===== src/rtl/program_counter_core.sv =====
// ---------------------------------------------------------------------------
// program_counter_core
//
// Parameterisable program counter with synchronous load, count enable and a
// one-cycle wrap pulse on increment overflow.
//
// Priority at each rising clk edge: reset > load > en > hold.
//
// Optional feature (macro PC_WRAP_COUNT_EN):
//   defined   -> wrap_count counts wrap pulses, saturating at 255, cleared
//                by reset.
//   undefined -> wrap_count is tied to 0 and no counter logic exists; the
//                port list does not change.
//
// Power-up: pc starts at RESET_VALUE and wrap/wrap_count at 0 through
// register initialisers, so pc is defined before the first clock edge even
// if reset is released without ever seeing an edge.
//
// STEP is expected to be below 2**WIDTH; the increment is formed one bit
// wider than the counter so the carry out is the wrap condition.
// ---------------------------------------------------------------------------
module program_counter_core #(
    parameter int WIDTH       = 4,
    parameter int RESET_VALUE = 0,
    parameter int STEP        = 1
) (
    input  logic             clk,
    input  logic             reset,
    input  logic             en        = 1'b1,
    input  logic             load      = 1'b0,
    input  logic [WIDTH-1:0] load_addr = '0,
    output logic [WIDTH-1:0] pc,
    output logic [WIDTH-1:0] pc_next,
    output logic             wrap,
    output logic [7:0]       wrap_count
);

    // Reset value and step truncated/extended to the widths they are used at.
    localparam logic [WIDTH-1:0] RST_PC   = WIDTH'(RESET_VALUE);
    localparam logic [WIDTH:0]   STEP_EXT = (WIDTH+1)'(STEP);

    // NOTE: declaration initialisers give the power-up state; they are not a
    // substitute for reset, which still drives the same values explicitly.
    logic [WIDTH-1:0] pc_q   = RST_PC;
    logic             wrap_q = 1'b0;

    logic [WIDTH:0]   inc_sum;
    logic             wrap_set;

    // Widened increment: the extra top bit is the unsigned carry out.
    always_comb begin
        inc_sum = {1'b0, pc_q} + STEP_EXT;
    end

    // Next-pc selection (load > en > hold); reset is applied only in the register.
    always_comb begin
        // NOTE: default assignment first so every path drives pc_next and no
        // latch is inferred.
        pc_next  = pc_q;
        wrap_set = 1'b0;
        if (load) begin
            pc_next = load_addr;
        end else if (en) begin
            pc_next  = inc_sum[WIDTH-1:0];
            wrap_set = inc_sum[WIDTH];
        end
    end

    // State register for pc and the one-cycle wrap pulse.
    always_ff @(posedge clk) begin
        // NOTE: non-blocking assignments so every register samples pre-edge values.
        if (reset) begin
            pc_q   <= RST_PC;
            wrap_q <= 1'b0;
        end else begin
            pc_q   <= pc_next;
            wrap_q <= wrap_set;
        end
    end

    assign pc   = pc_q;
    assign wrap = wrap_q;

`ifdef PC_WRAP_COUNT_EN
    logic [7:0] wrap_count_q = 8'd0;

    // Saturating wrap counter, updated on the same edge that raises wrap.
    always_ff @(posedge clk) begin
        if (reset) begin
            wrap_count_q <= 8'd0;
        end else if (wrap_set && (wrap_count_q != 8'hFF)) begin
            wrap_count_q <= wrap_count_q + 8'd1;
        end
    end

    assign wrap_count = wrap_count_q;
`else
    assign wrap_count = 8'd0;
`endif

endmodule


===== config.mk =====
export PLATFORM = ihp-sg13g2
export DESIGN_NAME = program_counter_core
export DESIGN_NICKNAME = d
export VERILOG_FILES = /design/src/rtl/program_counter_core.sv
export SDC_FILE = /design/constraint.sdc
export NUM_CORES = 1
export LEC_CHECK = 0
export BUFFER_PORTS_ARGS = -buffer_cell sg13g2_buf_2
export CAP_MARGIN = 20
export CORE_AREA = 22 22 85 88
export DETAILED_ROUTE_END_ITERATION = 12
export DIE_AREA = 0 0 107 110
export PLACE_DENSITY = 0.47
export SYNTH_ARGS = -nofsm -noshare
export SYNTH_HDL_FRONTEND = slang
export SYNTH_SLANG_ARGS = --single-unit

===== constraint.sdc =====
create_clock -name clk -period 0.9 [get_ports clk]
set_clock_uncertainty 0.2 [all_clocks]
set_input_delay 0.09 -clock clk [delete_from_list [all_inputs] [get_ports clk]]
set_output_delay 0.09 -clock clk [all_outputs]
set_load 0.05 [all_outputs]

==> results of run 1 <==
[sequential cells by signal (all words and copies together), names as in the netlist]
signal	count
wrap	1
pc	4
[cell type report]
type                       count  share of cell area [%]
multi-input combinational     25                    27.0
timing repair buffer          33                    34.9
sequential                     5                    24.6
clock inverter                 1                   0.532
clock buffer                   3                    2.66
inverter                       2                    1.06
tie                           13                    9.22
[path summary, 6_finish.rpt]
check                                   from         end  slack (ns)  cells past startpoint
worst max-delay path                   pc[0]  pc_next[3]       -0.25                      4
worst max register to register         pc[0]       pc[3]       -0.13                      4
worst min-delay path            load_addr[3]       pc[3]       -0.01                      3
worst min register to register         pc[3]        wrap        0.18                      2
[synthesized netlist by cell type (all sizes together)]
| master | number | area (um2) |
|---|---|---|
| a21oi | 1 | 9.07 |
| and2 | 1 | 9.07 |
| and3 | 1 | 12.7 |
| and4 | 1 | 14.5 |
| buf | 9 | 72.6 |
| dfrbpq | 5 | 245 |
| inv | 2 | 10.9 |
| mux2 | 2 | 38.1 |
| nand2 | 3 | 21.8 |
| nand3 | 1 | 9.07 |
| nor2 | 6 | 43.5 |
| nor2b | 2 | 18.1 |
| nor3 | 2 | 32.7 |
| o21ai | 3 | 27.2 |
| tiehi | 1 | 7.26 |
| tielo | 1 | 7.26 |
| xnor2 | 1 | 14.5 |
| xor2 | 1 | 14.5 |
[metrics by stage]
stage          worst slack (ns)  utilization [%]
2_1_floorplan            -0.389                -
3_3_place_gp             -0.124             21.4
3_5_place_dp             -0.121             21.4
4_1_cts                  -0.255             25.2
5_1_grt                  -0.292             25.3
6_report                 -0.246             25.3
[per-layer routing]
layer | global-route usage, % | part of all wire (%) | vias to the layer above
Metal2 | 4.41 | 45 | 140
Metal1 | - | - | 198
Metal4 | 0 | 0.31 | 0
Metal5 | 0 | 0 | -
Metal3 | 3.69 | 55 | 2
[critical path: cells and delay by family (launching register included)]
family	cells	cell delay, ns
buf+inv	1	0.10
simple gates	2	0.24
flops	1	0.19
mux	1	0.19
[repair_timing]
item | CTS | global route
setup buffers | 4 | 0
setup endpoints to repair | 9 | 9
gates resized for setup | 10 | 2
endpoints found under the hold margin | 3 | 1
pin swaps | 5 | 3
[kinds of logic after synthesis]
kind of cell	count (synthesis)	synth area share [%]
AO/OA/AOI/OAI	4	5.97
XOR/XNOR	2	4.78
buffers and inverters	11	13.7
flip-flops	5	40.3
multiplexers	2	6.27
other	2	2.39
AND/OR/NAND/NOR	17	26.6
[power groups by stage]
stage / clock, uW / combinational, uW / sequential (uW)
after floorplan: 0 / 108 / 350
after global placement: 0 / 181 / 326
after detailed placement: 0 / 182 / 327
after CTS: 126 / 216 / 323
after global routing: 136 / 231 / 324
final: 122 / 217 / 323
==> flow_metrics.tcl, run 1 <==
set metrics [dict create \
    final_area_um2 1020 \
    drc 0 \
    final_cell_mix "18 x buf_2, 10 x buf_1, 8 x tielo" \
    hp-class "input port to flip-flop" \
    numCtsBuffers 3 \
    yosysWarnings 1 \
    clk_pin_slew_ns 0.04 \
    synth.cell_area_um2 608 \
    io_buffers 16 \
    ir_drop_mv 2.36 \
    pin_count 25 \
    drive_gt1_share_pct 40.2 \
    finalNonFillerCells 82 \
    die_h_um 110 \
    clock-root-buffer "buf_2" \
    worst-path-max-fanout 3 \
    seq_area_frac_synth_pct 40.3 \
    p_seq_share_pct 48.8 \
    routedLengthmetal2_um 726 \
    worstPathCellList "and4_1 > mux2_2 > nor2_2 > buf_8" \
    ant_nets 0 \
    core_area_um2 4040 \
    taps 0 \
    holdWs_ns -0.0145 \
    cp.required_ns 0.61 \
    layout_commonest_cell "buf_2" \
    slew_headroom_pct 95.2 \
    worstSetupStartpointType "flip-flop" \
    drv_slew 0 \
    critPathCaptureType "primary output" \
    yosys_register_bits 5 \
    slowest_stage "dfrbpq_2" \
    p_total_uw 663 \
    post_dp_cell_area_um2 864 \
    post-place-cells 73 \
    setup_viol 8 \
    wl_metal4_um 5 \
    violations "hold timing, setup timing" \
    dr.first_iter.drc_count 15 \
    outcome "finished with violations" \
    insertedDiodeCount 0 \
    drv_fanout 0 \
    power.share.clock_pct 18.4 \
    cp_slowest_stage_delay_ns 0.19 \
    die_area_um2 11800 \
    vias_per_cell 4.15 \
    wl_per_cell_um 19.8 \
    multiInputGateArea_um2 276 \
    dr.pass1.iters 4 \
    grt_pass1_vias 370 \
    totalWireLength_um 1630 \
    clock_sinks 5 \
    p_leak_uw 0.193 \
    fmax_mhz 872 \
    grt_pass1_wl_um 2390 \
    start_util_pct 15.0 \
    clock_latency_ns 0.14 \
    synth.distinct_cells 20 \
    combPwrFrac_pct 32.8 \
    syn2layout_area_growth_pct 68.4 \
    clockBufferDepth 2 \
    antenna_found_initial 0 \
    tns_ns -1.17 \
    die_w_um 107 \
    switching_share_pct 28.8 \
    dpl.hpwl_um 1370 \
    grt.overflow.total 0 \
    synthCells 43 \
    powerDensity_nw_per_um2 648 \
    drv_cap 0 \
    regArea_um2 252 \
    ctsHoldBuffers 3 \
    track_usage_pct 2.01 \
    vias 340 \
    rsz0062_at_grt "yes" \
    final.setup.worst_slack_ns -0.246 \
    cts_tree "built" \
    num-nets-final 91 \
    cts_max_level 1 \
    grt_start_max_net_pins 9 \
    dr_wl_metal3_um 892 \
    hold_violations 1 \
    rows 17 \
    arrival_ns 0.86 \
    gp_congestion 0.510 \
    p_switching_uw 191 \
    fin_crit_ns 1.15 \
    n_fill_cell 290 \
    fin_crit_sh_pct 127 \
    p_int_uw 472 \
    syn_area_per_cell_um2 14.1 \
    path_class "flip-flop to primary output" \
    worstMarginPinSlew_ns 0.120 \
]
Power figures use the tool's default switching activity.
==> inputs of run 2 (changes only) <==
Settings changed: CTS_BUF_LIST set to sg13g2_buf_4 sg13g2_buf_8.
==> run 2 against run 1 <==
Compared with the run above: sequential power barely moved; the run still ends with hold timing, setup timing unresolved; die area is the same; setup slack lost 0.015 ns; largest power group unchanged; critical path type unchanged; maximum frequency is 1.3% lower.
==> flow_metrics.tcl, run 2 (same netlist as run 1, synthesis figures left out) <==
set metrics [dict create \
    outcome "finished with violations" \
    violations "hold timing, setup timing" \
    gp_congestion 0.510 \
    fin_crit_sh_pct 129 \
    final.setup.worst_slack_ns -0.261 \
    track_usage_pct 2.06 \
    reg2reg_to "pc[3]" \
    clk_pin_slew_ns 0.03 \
    drv_slew 0 \
    worst-path-max-fanout 3 \
    totalWireLength_um 1620 \
    arrival_ns 0.87 \
    critPathCaptureType "primary output" \
    grt_start_max_net_pins 9 \
    min_from "load_addr[3]" \
    die_area_um2 11800 \
    worstRegToRegCells 4 \
    insertedDiodeCount 0 \
    grt.overflow.total 0 \
    path_class "flip-flop to primary output" \
    final_cell_mix "13 x buf_2, 10 x buf_1, 8 x tielo" \
    holdWs_ns -0.0349 \
    drv_fanout 0 \
    setup_viol 8 \
    powerDensity_nw_per_um2 702 \
    numCtsBuffers 3 \
    antenna_found_initial 0 \
    taps 0 \
    hold_depth 3 \
    layout_commonest_cell "buf_2" \
    start_util_pct 15.0 \
    die_h_um 110 \
    die_w_um 107 \
    drc 0 \
    fin_crit_ns 1.16 \
    syn2layout_area_growth_pct 70.4 \
    cts_max_level 1 \
    cp.required_ns 0.61 \
    slew_headroom_pct 95.3 \
    tns_ns -1.23 \
    core_area_um2 4040 \
    clockBufferDepth 2 \
    p_leak_uw 0.193 \
    clock_latency_ns 0.16 \
    wl_metal4_um 5 \
    clock-root-buffer "buf_4" \
    ant_nets 0 \
    vias 339 \
    worstSetupStartpointType "flip-flop" \
    vias_per_cell 4.19 \
    dr.first_iter.drc_count 17 \
    r2r-start "pc[0]" \
    clock_sinks 5 \
    cts_tree "built" \
    drive_gt1_share_pct 42.0 \
    grt_pass1_vias 362 \
    hp-class "input port to flip-flop" \
    rsz0062_at_grt "yes" \
    utilization_pct 25.6 \
    largest_reg_flops 4 \
    worstMarginPinSlew_ns 0.119 \
    num-nets-final 90 \
    pre_cts_slack_ns -0.121 \
    wl_per_cell_um 20.0 \
    drv_cap 0 \
    hold_violations 1 \
    dr_wl_metal3_um 882 \
    rows 17 \
    dpl.hpwl_um 1370 \
    dr.pass1.iters 2 \
    pin_count 25 \
    holdPathEnd "pc[3]" \
    ir_drop_mv 2.36 \
    grt_pass1_wl_um 2350 \
    io_buffers 16 \
    routedLengthmetal2_um 736 \
    r2r_slack_ns -0.13 \
    fmax_mhz 861 \
]
==> run 2: cell count changes in the layout (fill, tap and decap cells not counted) <==
| cell | change |
|---|---|
| inv_2 | +1 |
| dlygate4sd3_1 | -1 |
| inv_1 | -1 |
| buf_2 | -5 |
| buf_4 | +5 |
==> run 2: where the power goes <==
part	total [uW]	switching, uW	internal, uW
logic	218	133	84.8
registers	324	4.40	319
clock network	185	60.0	125
total	727	198	529
==> run 2: how the worst max path moves through the flow <==
stage          slack, ns   from         end  cells after the start
2_1_floorplan      -0.39  pc[0]       pc[0]                      3
3_3_place_gp       -0.12  pc[0]  pc_next[3]                      4
3_5_place_dp       -0.12  pc[0]       pc[3]                      4
4_1_cts            -0.27  pc[0]  pc_next[3]                      4
5_1_grt            -0.30  pc[0]  pc_next[3]                      4
6_report           -0.26  pc[0]  pc_next[3]                      4
==> run 2: repair_timing <==
| item | CTS | global route |
|---|---|---|
| endpoints found under the hold margin | 5 | 5 |
| endpoints found under the setup margin | 9 | 12 |
| hold buffers | 2 | 1 |
| setup buffers | 4 | 0 |
| pin swaps | 5 | 3 |
| gates resized for setup | 10 | 5 |
==> run 2: metal layers <==
layer / track usage [%] / share of wire (%)
Metal3: 3.63 / 54
Metal4: 0 / 0.31
Metal2: 4.70 / 45
Metal5: 0 / 0
==> run 2: final cells by class <==
class                   count  area [um2]
tie cells                  13        94.3
fillers                   292        3000
clock inverters             1        5.44
clock buffers               3        43.5
multi-input cells          25         276
inverters                   2        12.7
flip-flops and latches      5         252
repair buffers             32         352
==> run 2: stage by stage <==
step	total power [uW]	instances	instance area, um2
final	727	81	1040
after detailed placement	508	73	864
after global placement	507	73	864
after CTS	728	81	1020
after global routing	757	81	1040
after floorplan	458	54	702
==> run 2: worst max-delay path: stages, from the launching register on <==
cell	delay, ns
dfrbpq_2	0.19
and4_1	0.17
mux2_2	0.19
nor2_2	0.07
buf_8	0.10
==> inputs of run 3 (changes only) <==
Settings changed: ABC_AREA set to 1, GPL_TIMING_DRIVEN set to 0, PLACE_DENSITY 0.47 to 0.46.
==> run 3 against run 2 <==
Compared with the run above: the run still ends with hold timing, setup timing unresolved; setup slack lost 0.0045 ns; largest power group unchanged; clock power is essentially flat; critical path type unchanged; register-to-register slack is essentially flat; sequential power shrank 1%; global-route usage grew 0.22 points; sequential share of layout area is essentially flat; via count grew 3.5%; hold slack lost 0.027 ns; maximum frequency shrank 0.38%; routed wire length grew 6.7%; synthesized area shrank 8.4%; first-iteration DRC count grew 71%.
==> flow_metrics.tcl, run 3 <==
set metrics [dict create \
    die_w_um 107 \
    antenna_found_initial 0 \
    synthCells 43 \
    pin_count 25 \
    track_usage_pct 2.28 \
    drc 0 \
    powerDensity_nw_per_um2 681 \
    dr_wl_metal3_um 879 \
    multiInputGateArea_um2 254 \
    clock_sinks 5 \
    gp_congestion 0.546 \
    synth_ff_type "dfrbpq_1" \
    final_area_um2 1020 \
    dr.first_iter.drc_count 29 \
    pre_cts_slack_ns -0.172 \
    worstSetupStartpointType "flip-flop" \
    ctsHoldBuffers 3 \
    yosysMostFrequentCell "nand2_1" \
    routedLengthmetal2_um 848 \
    grt.overflow.total 0 \
    vias_per_cell 4.23 \
    arrival_ns 0.88 \
    hold_violations 3 \
    taps 0 \
    synth.cell_area_um2 557 \
    die_h_um 110 \
    cts_tree "built" \
    rows 17 \
    rsz0062_at_grt "yes" \
    wl_per_cell_um 20.9 \
    syn2layout_area_growth_pct 83.1 \
    drv_fanout 0 \
    io_buffers 16 \
    worstMarginPinSlew_ns 0.153 \
    largest_reg_flops 4 \
    clock-root-buffer "buf_4" \
    num-nets-final 92 \
    final_cell_mix "14 x buf_1, 11 x buf_2, 8 x tielo" \
    insertedDiodeCount 0 \
    regArea_um2 249 \
    p_total_uw 694 \
    violations "hold timing, setup timing" \
    outcome "finished with violations" \
    ant_nets 0 \
    numCtsBuffers 3 \
    synth.distinct_cells 14 \
    clk_pin_slew_ns 0.03 \
    yosys_register_bits 5 \
    yosysWarnings 1 \
    fin_crit_ns 1.17 \
    hp-class "input port to flip-flop" \
    holdWs_ns -0.0614 \
    slew_headroom_pct 93.9 \
    layout_commonest_cell "buf_1" \
    fmax_mhz 858 \
    synthTopCellsByCount "9 x nand2_1, 8 x buf_1, 5 x a21oi_1, 5 x dfrbpq_1, 4 x nand3_1" \
    ir_drop_mv 3.95 \
    setup_viol 7 \
    syn_area_per_cell_um2 13.0 \
    p_leak_uw 0.194 \
    fin_crit_sh_pct 130 \
    synth_top_area_cell "dfrbpq_1" \
    dr.pass1.iters 4 \
    die_area_um2 11800 \
    clock_latency_ns 0.16 \
    totalWireLength_um 1730 \
    utilization_pct 25.2 \
    grt_start_max_net_pins 6 \
    post_dp_cell_area_um2 800 \
    start_util_pct 13.8 \
    final.setup.worst_slack_ns -0.266 \
    clockBufferDepth 2 \
    wl_metal4_um 5 \
    critPathCaptureType "primary output" \
    cts_max_level 1 \
    grt_pass1_wl_um 2580 \
    grt_pass1_vias 383 \
    vias 351 \
    path_class "flip-flop to primary output" \
    drv_slew 0 \
    worst-path-max-fanout 3 \
    seq_area_frac_synth_pct 44.0 \
    drv_cap 0 \
    synthDominantCellAreaShare_pct 44.0 \
    cp.required_ns 0.61 \
    drive_gt1_share_pct 38.6 \
    core_area_um2 4040 \
    synth_area_leaders "dfrbpq_1 44%, nand2_1 12%, buf_1 10%" \
    dpl.hpwl_um 1380 \
    n_fill_cell 289 \
]
==> run 3: critical path, cell delays in order (launching register included) <==
cell	delay, ns
dfrbpq_2	0.19
nand2_2	0.05
nor2b_2	0.09
nand2_2	0.07
nand2_2	0.04
nand3_1	0.11
nand2_2	0.07
buf_8	0.09
==> run 3: layout make-up <==
class / instances / share of cell area (%)
repair buffers: 25 / 29.4
multi-input cells: 25 / 24.9
flip-flops and latches: 5 / 24.4
tie cells: 13 / 9.25
plain buffers: 8 / 5.69
clock buffers: 3 / 4.27
inverters: 3 / 1.60
clock inverters: 1 / 0.534
==> run 3: report_power, final <==
| part | internal [uW] | total (uW) | switching [uW] |
|---|---|---|---|
| Clock | 125 | 187 | 62.1 |
| Sequential | 315 | 320 | 4.87 |
| Combinational | 70.0 | 188 | 118 |
==> run 3: timing repair <==
item                                    4_1_cts  5_1_grt
endpoints found under the setup margin        6        9
gates cloned                                  0        0
setup buffers                                 3        4
pin swaps                                     3        5
hold endpoints to repair                      5        3
resized for setup                             8        5
==> run 3: path summary, 6_finish.rpt <==
| check | slack, ns | from | depth (start not counted) | end |
|---|---|---|---|---|
| setup / recovery | -0.27 | pc[0] | 7 | pc_next[3] |
| hold / removal | -0.06 | load_addr[1] | 3 | pc[1] |
| setup reg to reg | -0.14 | pc[0] | 7 | pc[3] |
| hold reg to reg | 0.19 | pc[3] | 3 | wrap |
==> run 3: cell families after synthesis <==
family | count (synthesis) | synth area share (%)
DFF | 5 | 44.0
other | 2 | 2.61
buffers and inverters | 11 | 13.4
and+or+nand+nor | 19 | 30.3
AOI/OAI and AO/OA | 6 | 9.77
==> run 3: routing by layer <==
layer / share of wire, % / track usage [%] / vias up
Metal1: - / - / 201
Metal2: 49 / 4.90 / 148
Metal3: 51 / 4.27 / 2
Metal4: 0.29 / 0 / 0
Metal5: 0 / 0 / -
==> run 3: metrics by stage <==
stage,instances,TNS [ns]
floorplan,54,-0.513
global placement,70,-0.373
detailed placement,70,-0.517
CTS,80,-1.20
global route,83,-1.65
finish,83,-1.13
